## src/rtl/be_pkg.sv

```systemverilog
// Shared types and defaults for the RV32I load/store unit: access sizes,
// response error codes, FSM states and the request legality check.
package be_pkg;

  localparam int unsigned LSU_XLEN_DEFAULT       = 32;
  localparam int unsigned LSU_ADDR_WIDTH_DEFAULT = 32;
  localparam int unsigned LSU_TIMEOUT_DEFAULT    = 16;

  typedef enum logic [1:0] {
    SZ_BYTE   = 2'd0,
    SZ_HALF   = 2'd1,
    SZ_WORD   = 2'd2,
    SZ_DOUBLE = 2'd3
  } lsu_size_e;

  typedef enum logic [1:0] {
    ERR_NONE         = 2'd0,
    ERR_MISALIGNED   = 2'd1,
    ERR_ILLEGAL_SIZE = 2'd2,
    ERR_TIMEOUT      = 2'd3
  } lsu_err_e;

  typedef enum logic [1:0] {
    ST_IDLE   = 2'd0,
    ST_ACCESS = 2'd1,
    ST_RESP   = 2'd2
  } lsu_state_e;

  // Illegal size takes precedence over misalignment.
  function automatic lsu_err_e check_access(input lsu_size_e size,
                                            input logic [2:0] addr_lo,
                                            input logic       is_rv64);
    logic misaligned;
    misaligned = 1'b0;
    case (size)
      SZ_HALF:   misaligned = addr_lo[0];
      SZ_WORD:   misaligned = |addr_lo[1:0];
      SZ_DOUBLE: misaligned = |addr_lo;
      default:   misaligned = 1'b0;
    endcase
    if (size == SZ_DOUBLE && !is_rv64) return ERR_ILLEGAL_SIZE;
    if (misaligned) return ERR_MISALIGNED;
    return ERR_NONE;
  endfunction

endpackage

```

## src/rtl/rv32i_lsu_lane_align.sv

```systemverilog
// Combinational byte-lane steering for stores and extraction/extension for loads.
module rv32i_lsu_lane_align
  import be_pkg::*;
#(
  parameter int unsigned XLEN = LSU_XLEN_DEFAULT,
  localparam int unsigned NB   = XLEN / 8,
  localparam int unsigned OFFW = $clog2(NB)
) (
  input  lsu_size_e         size_i,
  input  logic              uns_i,
  input  logic [OFFW-1:0]   offset_i,
  input  logic [XLEN-1:0]   wdata_i,
  input  logic [XLEN-1:0]   rddata_i,
  output logic [NB-1:0]     byte_en_o,
  output logic [XLEN-1:0]   wrdata_o,
  output logic [XLEN-1:0]   rdata_o
);

  logic [7:0]      mask8;
  logic [XLEN-1:0] keep;
  logic [XLEN-1:0] sh;
  logic            sgn;

  always_comb begin
    sh    = rddata_i >> {offset_i, 3'b000};
    mask8 = 8'h01;
    keep  = XLEN'(8'hFF);
    sgn   = sh[7];
    case (size_i)
      SZ_HALF: begin
        mask8 = 8'h03;
        keep  = XLEN'(16'hFFFF);
        sgn   = sh[15];
      end
      SZ_WORD: begin
        mask8 = 8'h0F;
        keep  = XLEN'(32'hFFFF_FFFF);
        sgn   = sh[31];
      end
      SZ_DOUBLE: begin
        mask8 = 8'hFF;
        keep  = '1;
        sgn   = sh[XLEN-1];
      end
      default: ;
    endcase
    byte_en_o = mask8[NB-1:0] << offset_i;
    wrdata_o  = wdata_i << {offset_i, 3'b000};
    // Bits above the access width are filled with the sign (or zero).
    rdata_o   = (sh & keep) | (~keep & {XLEN{sgn & ~uns_i}});
  end

endmodule

```

## src/rtl/rv32i_lsu.sv

```systemverilog
// Load/store unit: accepts one core access at a time, runs a single bus
// transaction with timeout, and returns a one-cycle response.
module rv32i_lsu
  import be_pkg::*;
#(
  parameter int unsigned XLEN           = LSU_XLEN_DEFAULT,
  parameter int unsigned ADDR_WIDTH     = LSU_ADDR_WIDTH_DEFAULT,
  parameter int unsigned TIMEOUT_CYCLES = LSU_TIMEOUT_DEFAULT
) (
  input  logic                  clk,
  input  logic                  rst,
  input  logic                  req_valid,
  output logic                  req_ready,
  input  logic                  req_we,
  input  logic [1:0]            req_size,
  input  logic                  req_unsigned,
  input  logic [ADDR_WIDTH-1:0] req_addr,
  input  logic [XLEN-1:0]       req_wdata,
  output logic                  rsp_valid,
  output logic [XLEN-1:0]       rsp_rdata,
  output logic [1:0]            rsp_error,
  output logic [ADDR_WIDTH-1:0] bus_addr,
  output logic [XLEN-1:0]       bus_wrdata,
  output logic [XLEN/8-1:0]     bus_byte_en,
  output logic                  bus_wren,
  output logic                  bus_rden,
  input  logic                  bus_ack,
  input  logic [XLEN-1:0]       bus_rddata
);

  localparam int unsigned NB   = XLEN / 8;
  localparam int unsigned OFFW = $clog2(NB);
  localparam int unsigned CW   = $clog2(TIMEOUT_CYCLES + 1);
  localparam logic [CW-1:0] CNT_LAST = CW'(TIMEOUT_CYCLES - 1);

  lsu_state_e            state_q;
  logic                  we_q;
  lsu_size_e             size_q;
  logic                  uns_q;
  logic [ADDR_WIDTH-1:0] addr_q;
  logic [XLEN-1:0]       wdata_q;
  logic [CW-1:0]         cnt_q;
  logic                  wren_q;
  logic                  rden_q;
  logic [XLEN-1:0]       rdata_q;
  lsu_err_e              err_q;

  lsu_err_e        req_err;
  logic [NB-1:0]   lane_be;
  logic [XLEN-1:0] lane_wrdata;
  logic [XLEN-1:0] lane_rdata;
  logic            in_access;

  assign req_err   = check_access(lsu_size_e'(req_size), req_addr[2:0], XLEN == 64);
  assign in_access = (state_q == ST_ACCESS);

  rv32i_lsu_lane_align #(.XLEN(XLEN)) u_lane_align (
    .size_i    (size_q),
    .uns_i     (uns_q),
    .offset_i  (addr_q[OFFW-1:0]),
    .wdata_i   (wdata_q),
    .rddata_i  (bus_rddata),
    .byte_en_o (lane_be),
    .wrdata_o  (lane_wrdata),
    .rdata_o   (lane_rdata)
  );

  always_ff @(posedge clk or posedge rst) begin
    if (rst) begin
      state_q <= ST_IDLE;
      we_q    <= 1'b0;
      size_q  <= SZ_BYTE;
      uns_q   <= 1'b0;
      addr_q  <= '0;
      wdata_q <= '0;
      cnt_q   <= '0;
      wren_q  <= 1'b0;
      rden_q  <= 1'b0;
      rdata_q <= '0;
      err_q   <= ERR_NONE;
    end else begin
      case (state_q)
        ST_IDLE: begin
          if (req_valid) begin
            we_q    <= req_we;
            size_q  <= lsu_size_e'(req_size);
            uns_q   <= req_unsigned;
            addr_q  <= req_addr;
            wdata_q <= req_wdata;
            cnt_q   <= '0;
            rdata_q <= '0;
            err_q   <= req_err;
            if (req_err != ERR_NONE) begin
              state_q <= ST_RESP;
            end else begin
              wren_q  <= req_we;
              rden_q  <= ~req_we;
              state_q <= ST_ACCESS;
            end
          end
        end
        ST_ACCESS: begin
          // An ack on the final wait cycle still completes without error.
          if (bus_ack) begin
            wren_q  <= 1'b0;
            rden_q  <= 1'b0;
            if (!we_q) rdata_q <= lane_rdata;
            state_q <= ST_RESP;
          end else if (cnt_q == CNT_LAST) begin
            wren_q  <= 1'b0;
            rden_q  <= 1'b0;
            err_q   <= ERR_TIMEOUT;
            state_q <= ST_RESP;
          end else begin
            cnt_q <= cnt_q + 1'b1;
          end
        end
        ST_RESP: state_q <= ST_IDLE;
        default: state_q <= ST_IDLE;
      endcase
    end
  end

  assign req_ready   = (state_q == ST_IDLE);
  assign rsp_valid   = (state_q == ST_RESP);
  assign rsp_rdata   = rsp_valid ? rdata_q : '0;
  assign rsp_error   = rsp_valid ? err_q : ERR_NONE;
  assign bus_wren    = wren_q;
  assign bus_rden    = rden_q;
  assign bus_addr    = in_access ? (addr_q & ~ADDR_WIDTH'(NB - 1)) : '0;
  assign bus_wrdata  = in_access ? lane_wrdata : '0;
  assign bus_byte_en = in_access ? lane_be : '0;

endmodule

```

## config.mk

```make
export PLATFORM = ihp-sg13g2
export DESIGN_NAME = rv32i_lsu
export DESIGN_NICKNAME = d
export VERILOG_FILES = /design/src/rtl/be_pkg.sv /design/src/rtl/rv32i_lsu_lane_align.sv /design/src/rtl/rv32i_lsu.sv
export SDC_FILE = /design/constraint.sdc
export NUM_CORES = 1
export LEC_CHECK = 0
export ABC_AREA = 1
export BUFFER_PORTS_ARGS = -buffer_cell sg13g2_buf_4
export CORE_ASPECT_RATIO = 1.75
export CORE_UTILIZATION = 48
export CTS_BUF_LIST = sg13g2_buf_4 sg13g2_buf_8 sg13g2_buf_16
export CTS_CLUSTER_SIZE = 6
export DETAILED_ROUTE_END_ITERATION = 10
export PLACE_DENSITY = 0.87
export SLEW_MARGIN = 20
export SYNTH_ARGS = -nofsm -noshare
export SYNTH_HDL_FRONTEND = slang
export SYNTH_SLANG_ARGS = --single-unit
export TNS_END_PERCENT = 30
```

## constraint.sdc

```tcl
create_clock -name clk -period 2.7 [get_ports clk]
set_input_delay 0.54 -clock clk [delete_from_list [all_inputs] [get_ports clk]]
set_output_delay 0.54 -clock clk [all_outputs]
set_load 0.02 [all_outputs]
```

# After elaboration in Yosys (flattened, before gate mapping)
# Cells that the tools add are included.
[classes] add_sub_neg=1 mul=0 div=0 magnitude_cmp=0 n_eq_ne=17 shifts=3 muxes=41 n_bitwise=7 n_reduce_logical=12
[op_table] op="two-way mux 32 bit" n=6
[op_table] op="one-hot mux 32 bit (2 select lines)" n=2
[op_table] op="AND 32 bit" n=2
[op_table] op="NOT 32 bit" n=1
[op_table] op="bitwise OR 32 bit" n=1
[op_table] op="<< shifter 32 x 5 -> 32 bit" n=1
[op_table] op="right shift 32 x 5 -> 32 bit" n=1
[op_table] op="two-way mux 2 bit" n=12
[op_table] op="AND reduction 4 bit" n=4
[op_table] op="two-way mux 5 bit" n=3
[op_table] op="inequality test 2 bit (second input constant)" n=6
[op_table] op="one-hot mux 4 bit (3 select lines)" n=1
[op_table] op="equality test 2 bit (second input constant)" n=5
[op_table] op="one-hot mux 5 bit (2 select lines)" n=1
[op_table] op="two-way mux 1 bit" n=9
[op_table] op="one-hot mux 2 bit (2 select lines)" n=2
[op_table] op="equality test 2 x 1 -> 1 bit (second input constant)" n=3
[op_table] op="one-hot mux 1 bit (2 select lines)" n=3
[op_table] op="adder 5 x 1 -> 5 bit (second input constant)" n=1
[op_table] op="equality test 5 x 4 -> 1 bit (second input constant)" n=1
[op_table] op="two-way mux 4 bit" n=1
[op_table] op="AND reduction 2 bit" n=2
[op_table] op="nonzero test 2 bit" n=2
[op_table] op="OR reduction 2 bit" n=2
[op_table] op="8 further kinds" n=9
[word_totals] reg_bits=111 latchBits=0 mem_bits_rw=0 rom_bits=0 inputBits=104 out_inout_bits=106 word_cells=92 memories=0

# Depth between registers and ports, before layout
# Gate-level depths: netlist (run 1).
[depth] word_depth=10 depth_mapped=11 depth_no_buf=9

# Hierarchy
# From an unflattened synthesis (run 1), not the netlist that was laid out.
[unflattened] hier_cells=769 hier_area_um2=11421.0
[modules_own_cells] module="rv32i_lsu" instances=1 cells_each=536 area_per_inst_um2=9311.5 seq_area_each_um2=5437.8
[modules_own_cells] module="rv32i_lsu_lane_align" instances=1 cells_each=233 area_per_inst_um2=2109.5 seq_area_each_um2=0.0

# Worst setup path before layout (run 1)
# Ideal clock, no wire load.
[synth_path] kind="reg-to-output" from="register state_q[1]" to="output port bus_wrdata[0]" arrival_time_ps=988 required_ps=2160 setup_slack_ps=1172 path_stages_with_launch=10 n_path_buf=2 path_cell_list="dfrbpq_1 > inv_1 > nand2_2 > buf_8 > nor2_2 > buf_2 > inv_2 > nor2_2 > inv_1 > nor2_1"
[synth_between] elab_chain_len=2
[synth_lines] element="start: declaration" line="rv32i_lsu.sv:36" rtl="lsu_state_e state_q;"
[synth_lines] element="start signal: assignment" line="rv32i_lsu.sv:70" rtl="state_q <= ST_IDLE;"
[synth_lines] element="start signal: assignment" line="rv32i_lsu.sv:94" rtl="state_q <= ST_RESP;"
[synth_lines] element="start signal: assignment" line="rv32i_lsu.sv:98" rtl="state_q <= ST_ACCESS;"
[synth_lines] element="equality test 2 x 1 -> 1 bit" line="rv32i_lsu.sv:55" rtl="assign in_access = (state_q == ST_ACCESS);"
[synth_lines] element="two-way mux 32 bit" line="rv32i_lsu.sv:131" rtl="assign bus_wrdata = in_access ? lane_wrdata : '0;"
[synth_lines] element="end: declaration" line="rv32i_lsu.sv:23" rtl="output logic [XLEN-1:0] bus_wrdata,"
# No other way between the ends.

# Worst setup path in the final report (run 1)
[layout_path] from="register addr_q[0]" to="output port bus_wrdata[27]"
[layout_between] elab_chain_len=2
[layout_lines] element="start: declaration" line="rv32i_lsu.sv:40" rtl="logic [ADDR_WIDTH-1:0] addr_q;"
[layout_lines] element="start signal: assignment" line="rv32i_lsu.sv:88" rtl="addr_q <= req_addr;"
[layout_lines] element="<< shifter 32 x 5 -> 32 bit" line="rv32i_lsu_lane_align.sv:48" rtl="wrdata_o = wdata_i << {offset_i, 3'b000};"
[layout_lines] element="two-way mux 32 bit" line="rv32i_lsu.sv:131"
# No other way between the ends.

==> impl_metrics.sql, run 1 <==
INSERT INTO impl_metrics (metric_group, metric, value, unit) VALUES
('outcome', 'run_status', 'finished, violations left', ''),
('outcome', 'violations_in_the_final_reports', 'fanout limit', ''),
('global_routing', 'globalRoute.totalOverflow', '0', ''),
('global_routing', 'grt.total_usage', '0.103', ''),
('pwr', 'cell_area_power_density', '481', 'nW/µm²'),
('sta', 'finalHoldWorstSlack', '0.281', 'ns'),
('pwr', 'seq_power_share', '0.468', ''),
('synth', 'synth_sequential_area_ratio', '0.495', ''),
('floorplanning', 'top_level_ports', '210', ''),
('sta', 'setup_violations', '0', ''),
('pwr', 'cellInternalPower', '5090', 'µW'),
('cells_and_area', 'most-common-layout-cells', 'sg13g2_buf_4, sg13g2_nand2_1, sg13g2_nor2_1', ''),
('cts', 'clkLatencyLatePin', '0.30', 'ns'),
('place', 'place.gp.congestion', '0.571', ''),
('setup_path', 'data_required_time_of_the_worst_path', '2.16', 'ns'),
('synth', 'post_synth_instance_area', '11000', 'µm²'),
('global_routing', 'first_global_vias', '5659', ''),
('global_routing', 'grt_pass1_wl', '39700', 'µm'),
('sta', 'pin_slew_with_the_least_headroom_to_its_limit', '0.445', 'ns'),
('floorplanning', 'floorplan.initialDensity', '0.491', ''),
('cells_and_area', 'multiInputGateArea', '4640', 'µm²'),
('pwr', 'worst_ir_drop_vdd', '0.00787', 'V'),
('place', 'buffer_ports.inserted', '207', ''),
('pwr', 'power.leakage', '0.586', 'µW'),
('synth', 'syn-instance-count', '757', ''),
('cells_and_area', 'drive_above_1_share', '0.238', ''),
('sta', 'setup_total_negative_slack', '0', 'ns'),
('synth', 'ys_seq_elements', '111', ''),
('cts', 'cts_tree', 'built', ''),
('sta', 'drv_fanout', '1', ''),
('sta', 'maxClockFrequency', '487', 'MHz'),
('sta', 'grt_setup_unrepaired', 'false', ''),
('place', 'detailed_place_hpwl', '22500', 'µm'),
('setup_path', 'timing.critical_path.from_type', 'flip-flop', ''),
('floorplanning', 'fp.dieArea', '35100', 'µm²'),
('synth', 'synth_largest_area_cell', 'sg13g2_dfrbpq_1', ''),
('cts', 'cts_made_buffers', '17', ''),
('sta', 'worst_slew_margin_rel', '0.822', ''),
('cells_and_area', 'final_nets', '1125', ''),
('setup_path', 'endpoint_kind', 'primary output', ''),
('global_routing', 'grt_max_degree', '17', ''),
('cells_and_area', 'antenna-diode-count', '0', ''),
('cells_and_area', 'mostFrequentLayoutCell', 'sg13g2_buf_4', ''),
('floorplanning', 'fp.dieH', '235', 'µm'),
('cts', 'cts_root_buf', 'sg13g2_buf_8', ''),
('sta', 'final.min_clock_period', '2.05', 'ns'),
('hold_path', 'hold_class', 'flip-flop to flip-flop', ''),
('sta', 'fin_worst_skew', '0.00529', 'ns'),
('route', 'drt-pass1-iter-count', '5', ''),
('cts', 'cts_resized', '0', ''),
('sta', 'final.period_utilization', '0.760', ''),
('cts', 'clk_pin_slew', '0.03', 'ns'),
('cts', 'post_cts.repair.setup_buffers', '0', ''),
('cts', 'h-tree-depth', '4', ''),
('route', 'drcViolationCount', '0', ''),
('sta', 'finalMaxSlewViolations', '0', ''),
('cts', 'holdBufCountCts', '0', ''),
('synth', 'synth_top_area_frac', '0.495', ''),
('cells_and_area', 'synthToLayoutAreaGrowth', '35.7', '%'),
('cts', 'clkSinkCount', '111', ''),
('sta', 'number_of_hold_slack_violations_in_the_final_timing_report', '0', ''),
('setup_path', 'worst-endpoint-arrival', '1.51', 'ns'),
('route', 'num_vias', '5643', ''),
('cells_and_area', 'area.sequential', '5440', 'µm²'),
('synth', 'ys_top_cells_by_area', 'sg13g2_dfrbpq_1, sg13g2_nand2_1, sg13g2_nor2_1, sg13g2_o21ai_1, sg13g2_a21oi_1', ''),
('synth', 'syn_avg_cell_area', '14.5', 'µm²'),
('route', 'routed_wire_per_std_cell', '26.0', 'µm'),
('route', 'postRouteWirelength', '26500', 'µm'),
('floorplanning', 'core', '22400', 'µm²'),
('synth', 'yosysWarningCount', '1', ''),
('pwr', 'clkPwrFrac', '0.187', '');
-- cells by family (layout without fill, tap and decap cells) --
kind of cell	after synthesis	after routing	synth area share
compound gates	162	162	0.136
simple gates	323	323	0.229
other cells	1	2	0.000661
buf+inv	125	387	0.0816
flops	111	111	0.495
mux	35	35	0.0578
-- metal layers --
layer | GRT usage | routed length (µm) | part of all wire
Metal3 | 0.149 | 10900 | 0.41
Metal2 | 0.274 | 14400 | 0.54
Metal5 | 0 | 0 | 0
Metal4 | 0.00205 | 1190 | 0.045
-- sequential cells by signal, indices dropped and copies added (netlist names) --
name	cells
addr_q	32
bus_rden	1
bus_wren	1
cnt_q	5
err_q	2
rdata_q	32
size_q	2
state_q	2
uns_q	1
wdata_q	32
we_q	1
-- power groups by stage --
| stage | Combinational [µW] | Sequential (µW) | Clock, µW |
|---|---|---|---|
| detailed placement | 2450 | 3380 | 0 |
| floorplan | 1660 | 3310 | 0 |
| finish | 2470 | 3350 | 1340 |
| global placement | 2400 | 3360 | 0 |
| global route | 2710 | 3400 | 1410 |
| CTS | 2470 | 3360 | 1360 |
-- synth_stat cells --
cell type / count
sg13g2_nand2_1: 132
sg13g2_nor2_1: 112
sg13g2_dfrbpq_1: 111
sg13g2_o21ai_1: 78
sg13g2_a21oi_1: 75
sg13g2_inv_1: 74
sg13g2_nor2b_1: 50
sg13g2_mux2_1: 35
sg13g2_buf_1: 25
sg13g2_buf_2: 14
sg13g2_nand3_1: 10
sg13g2_a22oi_1: 8
sg13g2_nand2_2: 6
sg13g2_nor2_2: 6
sg13g2_buf_4: 4
sg13g2_buf_8: 4
sg13g2_nor3_1: 4
sg13g2_inv_2: 3
sg13g2_a221oi_1: 1
sg13g2_and2_1: 1
sg13g2_inv_4: 1
sg13g2_nand4_1: 1
sg13g2_nor3_2: 1
sg13g2_tielo: 1
-- per-stage QoR --
step / area, µm² / power, µW / setup WS (ns) / std cells / util
floorplan: 11000 / 4970 / 0.0469 / 758 / -
detailed placement: 14100 / 5820 / 0.920 / 1002 / 0.633
finish: 14900 / 7160 / 0.648 / 1020 / 0.667
global route: 14900 / 7530 / 0.513 / 1020 / 0.667
global placement: 14100 / 5760 / 0.952 / 1002 / 0.633
CTS: 14900 / 7180 / 0.619 / 1020 / 0.667
-- area by class of cell --
class / instances / share of cell area
sequential: 111 / 0.365
timing repair buffer: 291 / 0.243
clock buffer: 17 / 0.0503
multi-input combinational: 520 / 0.312
clock inverter: 1 / 0.000365
inverter: 78 / 0.0292
tie: 2 / 0.000974
-- final timing paths --
kind,end,from,depth (start not counted)
min reg2reg,cnt_q[4]$_DFFE_PP0P_,cnt_q[4]$_DFFE_PP0P_,1
max in group asynchronous,wdata_q[23]$_DFFE_PP0P_,rst,5
max reg2reg,rdata_q[4]$_DFFE_PP0P_,state_q[1]$_DFFE_PP0P_,10
min,cnt_q[4]$_DFFE_PP0P_,cnt_q[4]$_DFFE_PP0P_,1
max,bus_wrdata[27],addr_q[0]$_DFFE_PP0P_,8
min in group asynchronous,rdata_q[27]$_DFFE_PP0P_,rst,2
-- critical path, cell delays in order, from the launching register on --
cell,delay (ns)
sg13g2_dfrbpq_1,0.25
sg13g2_buf_1,0.15
sg13g2_buf_1,0.15
sg13g2_buf_1,0.19
sg13g2_nand2_1,0.11
sg13g2_o21ai_1,0.06
sg13g2_nand2_1,0.08
sg13g2_o21ai_1,0.06
sg13g2_buf_4,0.14
Note: power is estimated with default switching activity, not from simulation.
==> inputs of run 2 (changes only) <==
CORE_UTILIZATION = 53   (was 48)
PLACE_DENSITY = 0.91   (was 0.87)
clock period = 1.9 ns   (was 2.7 ns; I/O delays follow)
==> run 2 against run 1 <==
  * The run still ends with fanout limit unresolved
  * Worst setup slack worse by 0.55 ns
  * Flip-flop and latch count did not move
  * Largest power group unchanged
  * Critical path depth down 1
  * Critical path type unchanged
  * Non-clock buffer count grew 6
  * Clock power up 43%
  * Die area shrank 7.7%
  * Clock-buffer cell count is the same
  * Sequential share of layout area is 0.15 points lower
==> impl_metrics.sql, run 2 (synthesized netlist as in run 1, its figures left out) <==
INSERT INTO impl_metrics (metric_group, metric, value, unit) VALUES
('outcome', 'run_status', 'finished, violations left', ''),
('outcome', 'violations_in_the_final_reports', 'fanout limit', ''),
('cts', 'holdBufCountCts', '0', ''),
('sta', 'grt_setup_unrepaired', 'false', ''),
('pwr', 'design_power', '10200', 'µW'),
('route', 'detail_route.vias_per_cell', '5.78', ''),
('setup_path', 'worst-endpoint-arrival', '1.42', 'ns'),
('cells_and_area', 'drive_above_1_share', '0.246', ''),
('cells_and_area', 'most-common-layout-cells', 'sg13g2_buf_4, sg13g2_nand2_1, sg13g2_nor2_1', ''),
('floorplanning', 'fp.dieH', '225', 'µm'),
('global_routing', 'grt_max_degree', '17', ''),
('cells_and_area', 'synthToLayoutAreaGrowth', '36.2', '%'),
('cts', 'worst_case_clock_buffer_depth', '2', ''),
('sta', 'final.period_utilization', '0.947', ''),
('cts', 'cts_tree', 'built', ''),
('global_routing', 'grt.total_usage', '0.112', ''),
('sta', 'setup_total_negative_slack', '0', 'ns'),
('sta', 'setup_violations', '0', ''),
('cts', 'h-tree-depth', '4', ''),
('pwr', 'cell_area_power_density', '683', 'nW/µm²'),
('place', 'placement.cell_area', '14200', 'µm²'),
('route', 'drt-pass1-iter-count', '5', ''),
('sta', 'drv_fanout', '1', ''),
('place', 'place.gp.congestion', '0.600', ''),
('setup_path', 'timing.critical_path.slowest_stage_cell', 'sg13g2_dfrbpq_1', ''),
('cts', 'cts_root_buf', 'sg13g2_buf_8', ''),
('floorplanning', 'rows', '50', ''),
('cells_and_area', 'final_nets', '1131', ''),
('route', 'routed_wire_per_std_cell', '26.1', 'µm'),
('sta', 'maxClockFrequency', '556', 'MHz'),
('cells_and_area', 'final_design_area_no_fill', '15000', 'µm²'),
('global_routing', 'globalRoute.totalOverflow', '0', ''),
('setup_path', 'timing.critical_path.from_type', 'flip-flop', ''),
('sta', 'final.min_clock_period', '1.80', 'ns'),
('floorplanning', 'top_level_ports', '210', ''),
('cts', 'clkSinkCount', '111', ''),
('floorplanning', 'chipWidth', '144', 'µm'),
('place', 'detailedPlace.worstSlack', '0.363', 'ns'),
('sta', 'finalMaxSlewViolations', '0', ''),
('setup_path', 'critical_path.max_stage_delay', '0.28', 'ns'),
('route', 'num_vias', '5931', ''),
('floorplanning', 'floorplan.initialDensity', '0.536', ''),
('hold_path', 'hold_class', 'primary input to flip-flop', ''),
('floorplanning', 'core', '20500', 'µm²'),
('place', 'detailed_place_hpwl', '22500', 'µm'),
('cells_and_area', 'antenna-diode-count', '0', ''),
('pwr', 'worst_ir_drop_vdd', '0.00951', 'V'),
('sta', 'fin_worst_skew', '0.00448', 'ns'),
('place', 'buffer_ports.inserted', '207', ''),
('global_routing', 'grt_pass1_wl', '40200', 'µm'),
('route', 'detail-route-antenna-nets', '0', ''),
('floorplanning', 'fp.dieArea', '32400', 'µm²'),
('route', 'dr.first_iter.drc_count', '429', ''),
('setup_path', 'path_max_fanout', '8', ''),
('flow_run', 'max_cap_viol_count', '0', ''),
('setup_path', 'endpoint_kind', 'primary output', ''),
('pwr', 'power.leakage', '0.475', 'µW'),
('global_routing', 'first_global_vias', '5697', ''),
('cells_and_area', 'layout_top_registers', 'addr_q (32), rdata_q (32), wdata_q (32)', ''),
('route', 'postRouteWirelength', '26800', 'µm'),
('global_routing', 'initial_antenna_violation_count', '0', ''),
('cts', 'cts_made_buffers', '17', ''),
('setup_path', 'data_required_time_of_the_worst_path', '1.52', 'ns'),
('sta', 'layout_setup_ws', '0.101', 'ns'),
('cts', 'clk_pin_slew', '0.03', 'ns'),
('cells_and_area', 'mostFrequentLayoutCell', 'sg13g2_buf_4', ''),
('sta', 'pin_slew_with_the_least_headroom_to_its_limit', '0.357', 'ns'),
('setup_path', 'timing.critical_path.cells', 'buf_1 > buf_1 > nand2_1 > o21ai_1 > nand2_1 > o21ai_1 > buf_4', ''),
('sta', 'finalHoldWorstSlack', '0.240', 'ns'),
('setup_path', 'timing.setup.critical_path_class', 'flip-flop to primary output', ''),
('route', 'drcViolationCount', '0', ''),
('floorplanning', 'n_tap_cell', '0', ''),
('sta', 'worst_slew_margin_rel', '0.857', ''),
('cts', 'clkLatencyLatePin', '0.30', 'ns'),
('sta', 'number_of_hold_slack_violations_in_the_final_timing_report', '0', '');
-- run 2: cell types whose count changed in the layout (fill, tap and decap cells not counted), sizes merged --
| cell | delta |
|---|---|
| buf | +6 |
-- run 2: worst paths after layout --
path	startpoint	to	slack [ns]	cells past startpoint
max	addr_q[0]$_DFFE_PP0P_	bus_wrdata[24]	0.10	7
min	req_we	bus_rden$_DFFE_PP0P_	0.24	2
max reg2reg	addr_q[0]$_DFFE_PP0P_	rdata_q[11]$_DFFE_PP0P_	0.47	9
min reg2reg	cnt_q[4]$_DFFE_PP0P_	cnt_q[4]$_DFFE_PP0P_	0.28	1
max in group asynchronous	rst	rdata_q[22]$_DFFE_PP0P_	1.09	4
min in group asynchronous	rst	addr_q[29]$_DFFE_PP0P_	0.33	2
-- run 2: cell type report --
type,instances,area (µm²)
clock inverter,1,5.44
sequential,111,5440
inverter,78,439
clock buffer,17,749
fill,932,5540
multi-input combinational,520,4640
tie,2,14.5
timing repair buffer,297,3670
-- run 2: layer usage --
layer,global-route usage,routed length (µm),up-vias
Metal4,0.00383,1250,0
Metal1,-,-,3042
Metal3,0.160,11100,200
Metal2,0.294,14500,2689
Metal5,0,0,-
-- run 2: report_power, final --
group | internal, µW | switching (µW) | total (µW)
sequential | 4460 | 306 | 4760
clock | 1260 | 648 | 1910
combinational | 1540 | 2010 | 3550
total | 7260 | 2960 | 10200
-- run 2: repair_timing --
item	in CTS	in global routing
setup buffers	0	5
gates resized for setup	0	5
setup endpoints to repair	0	17
-- run 2: critical path, delay by kind of cell (launching register included) --
kind	cells	cell delay [ns]
buffers and inverters	3	0.56
DFF	1	0.28
and+or+nand+nor	2	0.17
AOI/OAI and AO/OA	2	0.13
-- run 2: stage by stage --
stage          utilization  instances
2_1_floorplan            -        758
3_3_place_gp         0.691       1003
3_5_place_dp         0.691       1003
4_1_cts              0.728       1021
5_1_grt              0.730       1026
6_report             0.730       1026
==> inputs of run 3 (changes only) <==
clock period = 2 ns   (was 1.9 ns; I/O delays follow)
==> run 3 against run 2 <==
  * Via count is 2.8% lower
  * Clock skew is 0.00085 ns higher
  * Power is 5.4% lower
  * The flow still finishes with violations (fanout limit)
  * Largest power group unchanged
  * Critical path depth is 1 higher
  * Critical endpoint is now bus_addr[4]
  * Global-route usage is 0.056 points lower
  * Flip-flop and latch count stayed put
==> impl_metrics.sql, run 3 (synthesized netlist as in run 1, its figures left out) <==
INSERT INTO impl_metrics (metric_group, metric, value, unit) VALUES
('outcome', 'run_status', 'finished, violations left', ''),
('outcome', 'violations_in_the_final_reports', 'fanout limit', ''),
('cells_and_area', 'layout_top_registers', 'addr_q (32), rdata_q (32), wdata_q (32)', ''),
('global_routing', 'grt.total_usage', '0.111', ''),
('sta', 'grt_setup_unrepaired', 'false', ''),
('sta', 'final.period_utilization', '0.910', ''),
('sta', 'setup_violations', '0', ''),
('route', 'dr_wl_metal3', '11000', 'µm'),
('cells_and_area', 'antenna-diode-count', '0', ''),
('cells_and_area', 'drive_above_1_share', '0.241', ''),
('route', 'num_vias', '5767', ''),
('setup_path', 'timing.reg2reg.setup_slack', '0.44', 'ns'),
('setup_path', 'path_max_fanout', '8', ''),
('hold_path', 'holdPathStages', '2', ''),
('route', 'metal4WireLength', '1300', 'µm'),
('route', 'dr.first_iter.drc_count', '405', ''),
('floorplanning', 'n_tap_cell', '0', ''),
('pwr', 'combPwrFrac', '0.346', ''),
('hold_path', 'hold_path_end', 'bus_rden$_DFFE_PP0P_', ''),
('hold_path', 'worstHoldStart', 'req_we', ''),
('route', 'routed_wire_per_std_cell', '26.4', 'µm'),
('pwr', 'power_switching', '2800', 'µW'),
('route', 'drcViolationCount', '0', ''),
('cts', 'post_cts.repair.setup_buffers', '0', ''),
('pwr', 'power.leakage', '0.484', 'µW'),
('setup_path', 'reg2reg_depth', '10', ''),
('place', 'buffer_ports.inserted', '207', ''),
('cells_and_area', 'synthToLayoutAreaGrowth', '35.5', '%'),
('place', 'dp.cells', '999', ''),
('place', 'detailed_place_hpwl', '22500', 'µm'),
('floorplanning', 'chipWidth', '144', 'µm'),
('sta', 'drv_fanout', '1', ''),
('floorplanning', 'fp.dieArea', '32400', 'µm²'),
('cts', 'cts_tree', 'built', ''),
('route', 'detail_route.vias_per_cell', '5.67', ''),
('pwr', 'seq_power_share', '0.467', ''),
('pwr', 'switching_share', '0.289', ''),
('route', 'drt-pass1-iter-count', '4', ''),
('pwr', 'clkPwrFrac', '0.187', ''),
('floorplanning', 'fp.dieH', '225', 'µm'),
('pwr', 'cell_area_power_density', '650', 'nW/µm²'),
('place', 'place.gp.congestion', '0.598', ''),
('sta', 'layout_setup_ws', '0.180', 'ns'),
('pwr', 'cellInternalPower', '6870', 'µW'),
('sta', 'maxClockFrequency', '549', 'MHz'),
('global_routing', 'initial_antenna_violation_count', '0', ''),
('sta', 'finalMaxSlewViolations', '0', ''),
('sta', 'number_of_hold_slack_violations_in_the_final_timing_report', '0', ''),
('setup_path', 'timing.setup.critical_path_class', 'flip-flop to primary output', ''),
('cts', 'cts_root_buf', 'sg13g2_buf_8', ''),
('global_routing', 'first_global_vias', '5547', ''),
('cts', 'clkLatencyLatePin', '0.30', 'ns'),
('cts', 'clkSinkCount', '111', ''),
('flow_run', 'max_cap_viol_count', '0', ''),
('sta', 'setup_total_negative_slack', '0', 'ns'),
('sta', 'fin_worst_skew', '0.00533', 'ns'),
('floorplanning', 'core', '20500', 'µm²'),
('cells_and_area', 'layoutNonFillerInstCount', '1017', ''),
('floorplanning', 'top_level_ports', '210', ''),
('sta', 'final.min_clock_period', '1.82', 'ns'),
('cts', 'clk_pin_slew', '0.03', 'ns'),
('route', 'postRouteWirelength', '26800', 'µm'),
('cells_and_area', 'most-common-layout-cells', 'sg13g2_buf_4, sg13g2_nand2_1, sg13g2_nor2_1', ''),
('setup_path', 'timing.critical_path.from_type', 'flip-flop', ''),
('sta', 'worst_slew_margin_rel', '0.864', ''),
('setup_path', 'timing.rr.start', 'addr_q[0]$_DFFE_PP0P_', ''),
('global_routing', 'grt_pass1_wl', '39600', 'µm'),
('cts', 'holdBufCountCts', '0', ''),
('floorplanning', 'rows', '50', ''),
('setup_path', 'worst-endpoint-arrival', '1.42', 'ns'),
('cts', 'worst_case_clock_buffer_depth', '2', ''),
('global_routing', 'globalRoute.totalOverflow', '0', ''),
('pwr', 'design_power', '9670', 'µW'),
('cts', 'cts_resized', '0', ''),
('route', 'wirelength_metal2', '14500', 'µm'),
('cells_and_area', 'final_nets', '1122', ''),
('setup_path', 'data_required_time_of_the_worst_path', '1.60', 'ns'),
('cts', 'cts_made_buffers', '17', ''),
('place', 'detailedPlace.worstSlack', '0.410', 'ns'),
('hold_path', 'hold_class', 'primary input to flip-flop', ''),
('setup_path', 'crit-reg2reg-capture', 'rdata_q[10]$_DFFE_PP0P_', ''),
('route', 'detail-route-antenna-nets', '0', ''),
('global_routing', 'grt_max_degree', '17', ''),
('pwr', 'worst_ir_drop_vdd', '0.0276', 'V'),
('setup_path', 'endpoint_kind', 'primary output', ''),
('cts', 'h-tree-depth', '4', ''),
('floorplanning', 'floorplan.initialDensity', '0.536', ''),
('sta', 'pin_slew_with_the_least_headroom_to_its_limit', '0.340', 'ns'),
('cells_and_area', 'mostFrequentLayoutCell', 'sg13g2_buf_4', '');
-- run 3: layout make-up --
type / instances / area [µm²]
clock buffer: 17 / 749
timing repair buffer: 288 / 3600
sequential: 111 / 5440
tie: 2 / 14.5
inverter: 78 / 437
multi-input combinational: 520 / 4640
clock inverter: 1 / 5.44
fill: 916 / 5620
-- run 3: how the worst max path moves through the flow --
stage                                 from               endpoint  slack, ns  cells past startpoint
floorplan                              rst  addr_q[0]$_DFFE_PP0P_       0.42                      1
global placement    state_q[1]$_DFFE_PP0P_           bus_addr[10]       0.45                      8
detailed placement  state_q[1]$_DFFE_PP0P_            bus_addr[4]       0.41                      8
CTS                 state_q[1]$_DFFE_PP0P_            bus_addr[4]       0.07                      8
global route        state_q[1]$_DFFE_PP0P_            bus_addr[4]       0.03                      8
finish              state_q[1]$_DFFE_PP0P_            bus_addr[4]       0.18                      8
-- run 3: layer usage --
metal / up-vias / global-route usage / share of wire
Metal5: - / 0 / 0.00086
Metal4: 4 / 0.00451 / 0.048
Metal3: 190 / 0.158 / 0.41
Metal2: 2556 / 0.294 / 0.54
Metal1: 3017 / - / -
-- run 3: critical path, stage by stage (launching register included) --
cell	delay (ns)
sg13g2_dfrbpq_1	0.19
sg13g2_inv_1	0.06
sg13g2_nand2_2	0.09
sg13g2_buf_1	0.15
sg13g2_buf_2	0.14
sg13g2_buf_2	0.13
sg13g2_buf_1	0.14
sg13g2_nor2b_1	0.10
sg13g2_buf_4	0.13
-- run 3: per-stage QoR --
step | area, µm² | hold slack (ns) | util
floorplan | 11000 | 0.258 | -
global placement | 14100 | 0.272 | 0.689
detailed placement | 14100 | 0.281 | 0.689
CTS | 14900 | 0.253 | 0.726
global route | 14900 | 0.238 | 0.726
finish | 14900 | 0.273 | 0.726
-- run 3: power by group through the flow --
stage | clock network (µW) | registers, µW | logic, µW
CTS | 1830 | 4520 | 3330
detailed placement | 0 | 4540 | 3300
global route | 1910 | 4580 | 3660
floorplan | 0 | 4460 | 2250
global placement | 0 | 4510 | 3230
finish | 1810 | 4520 | 3340
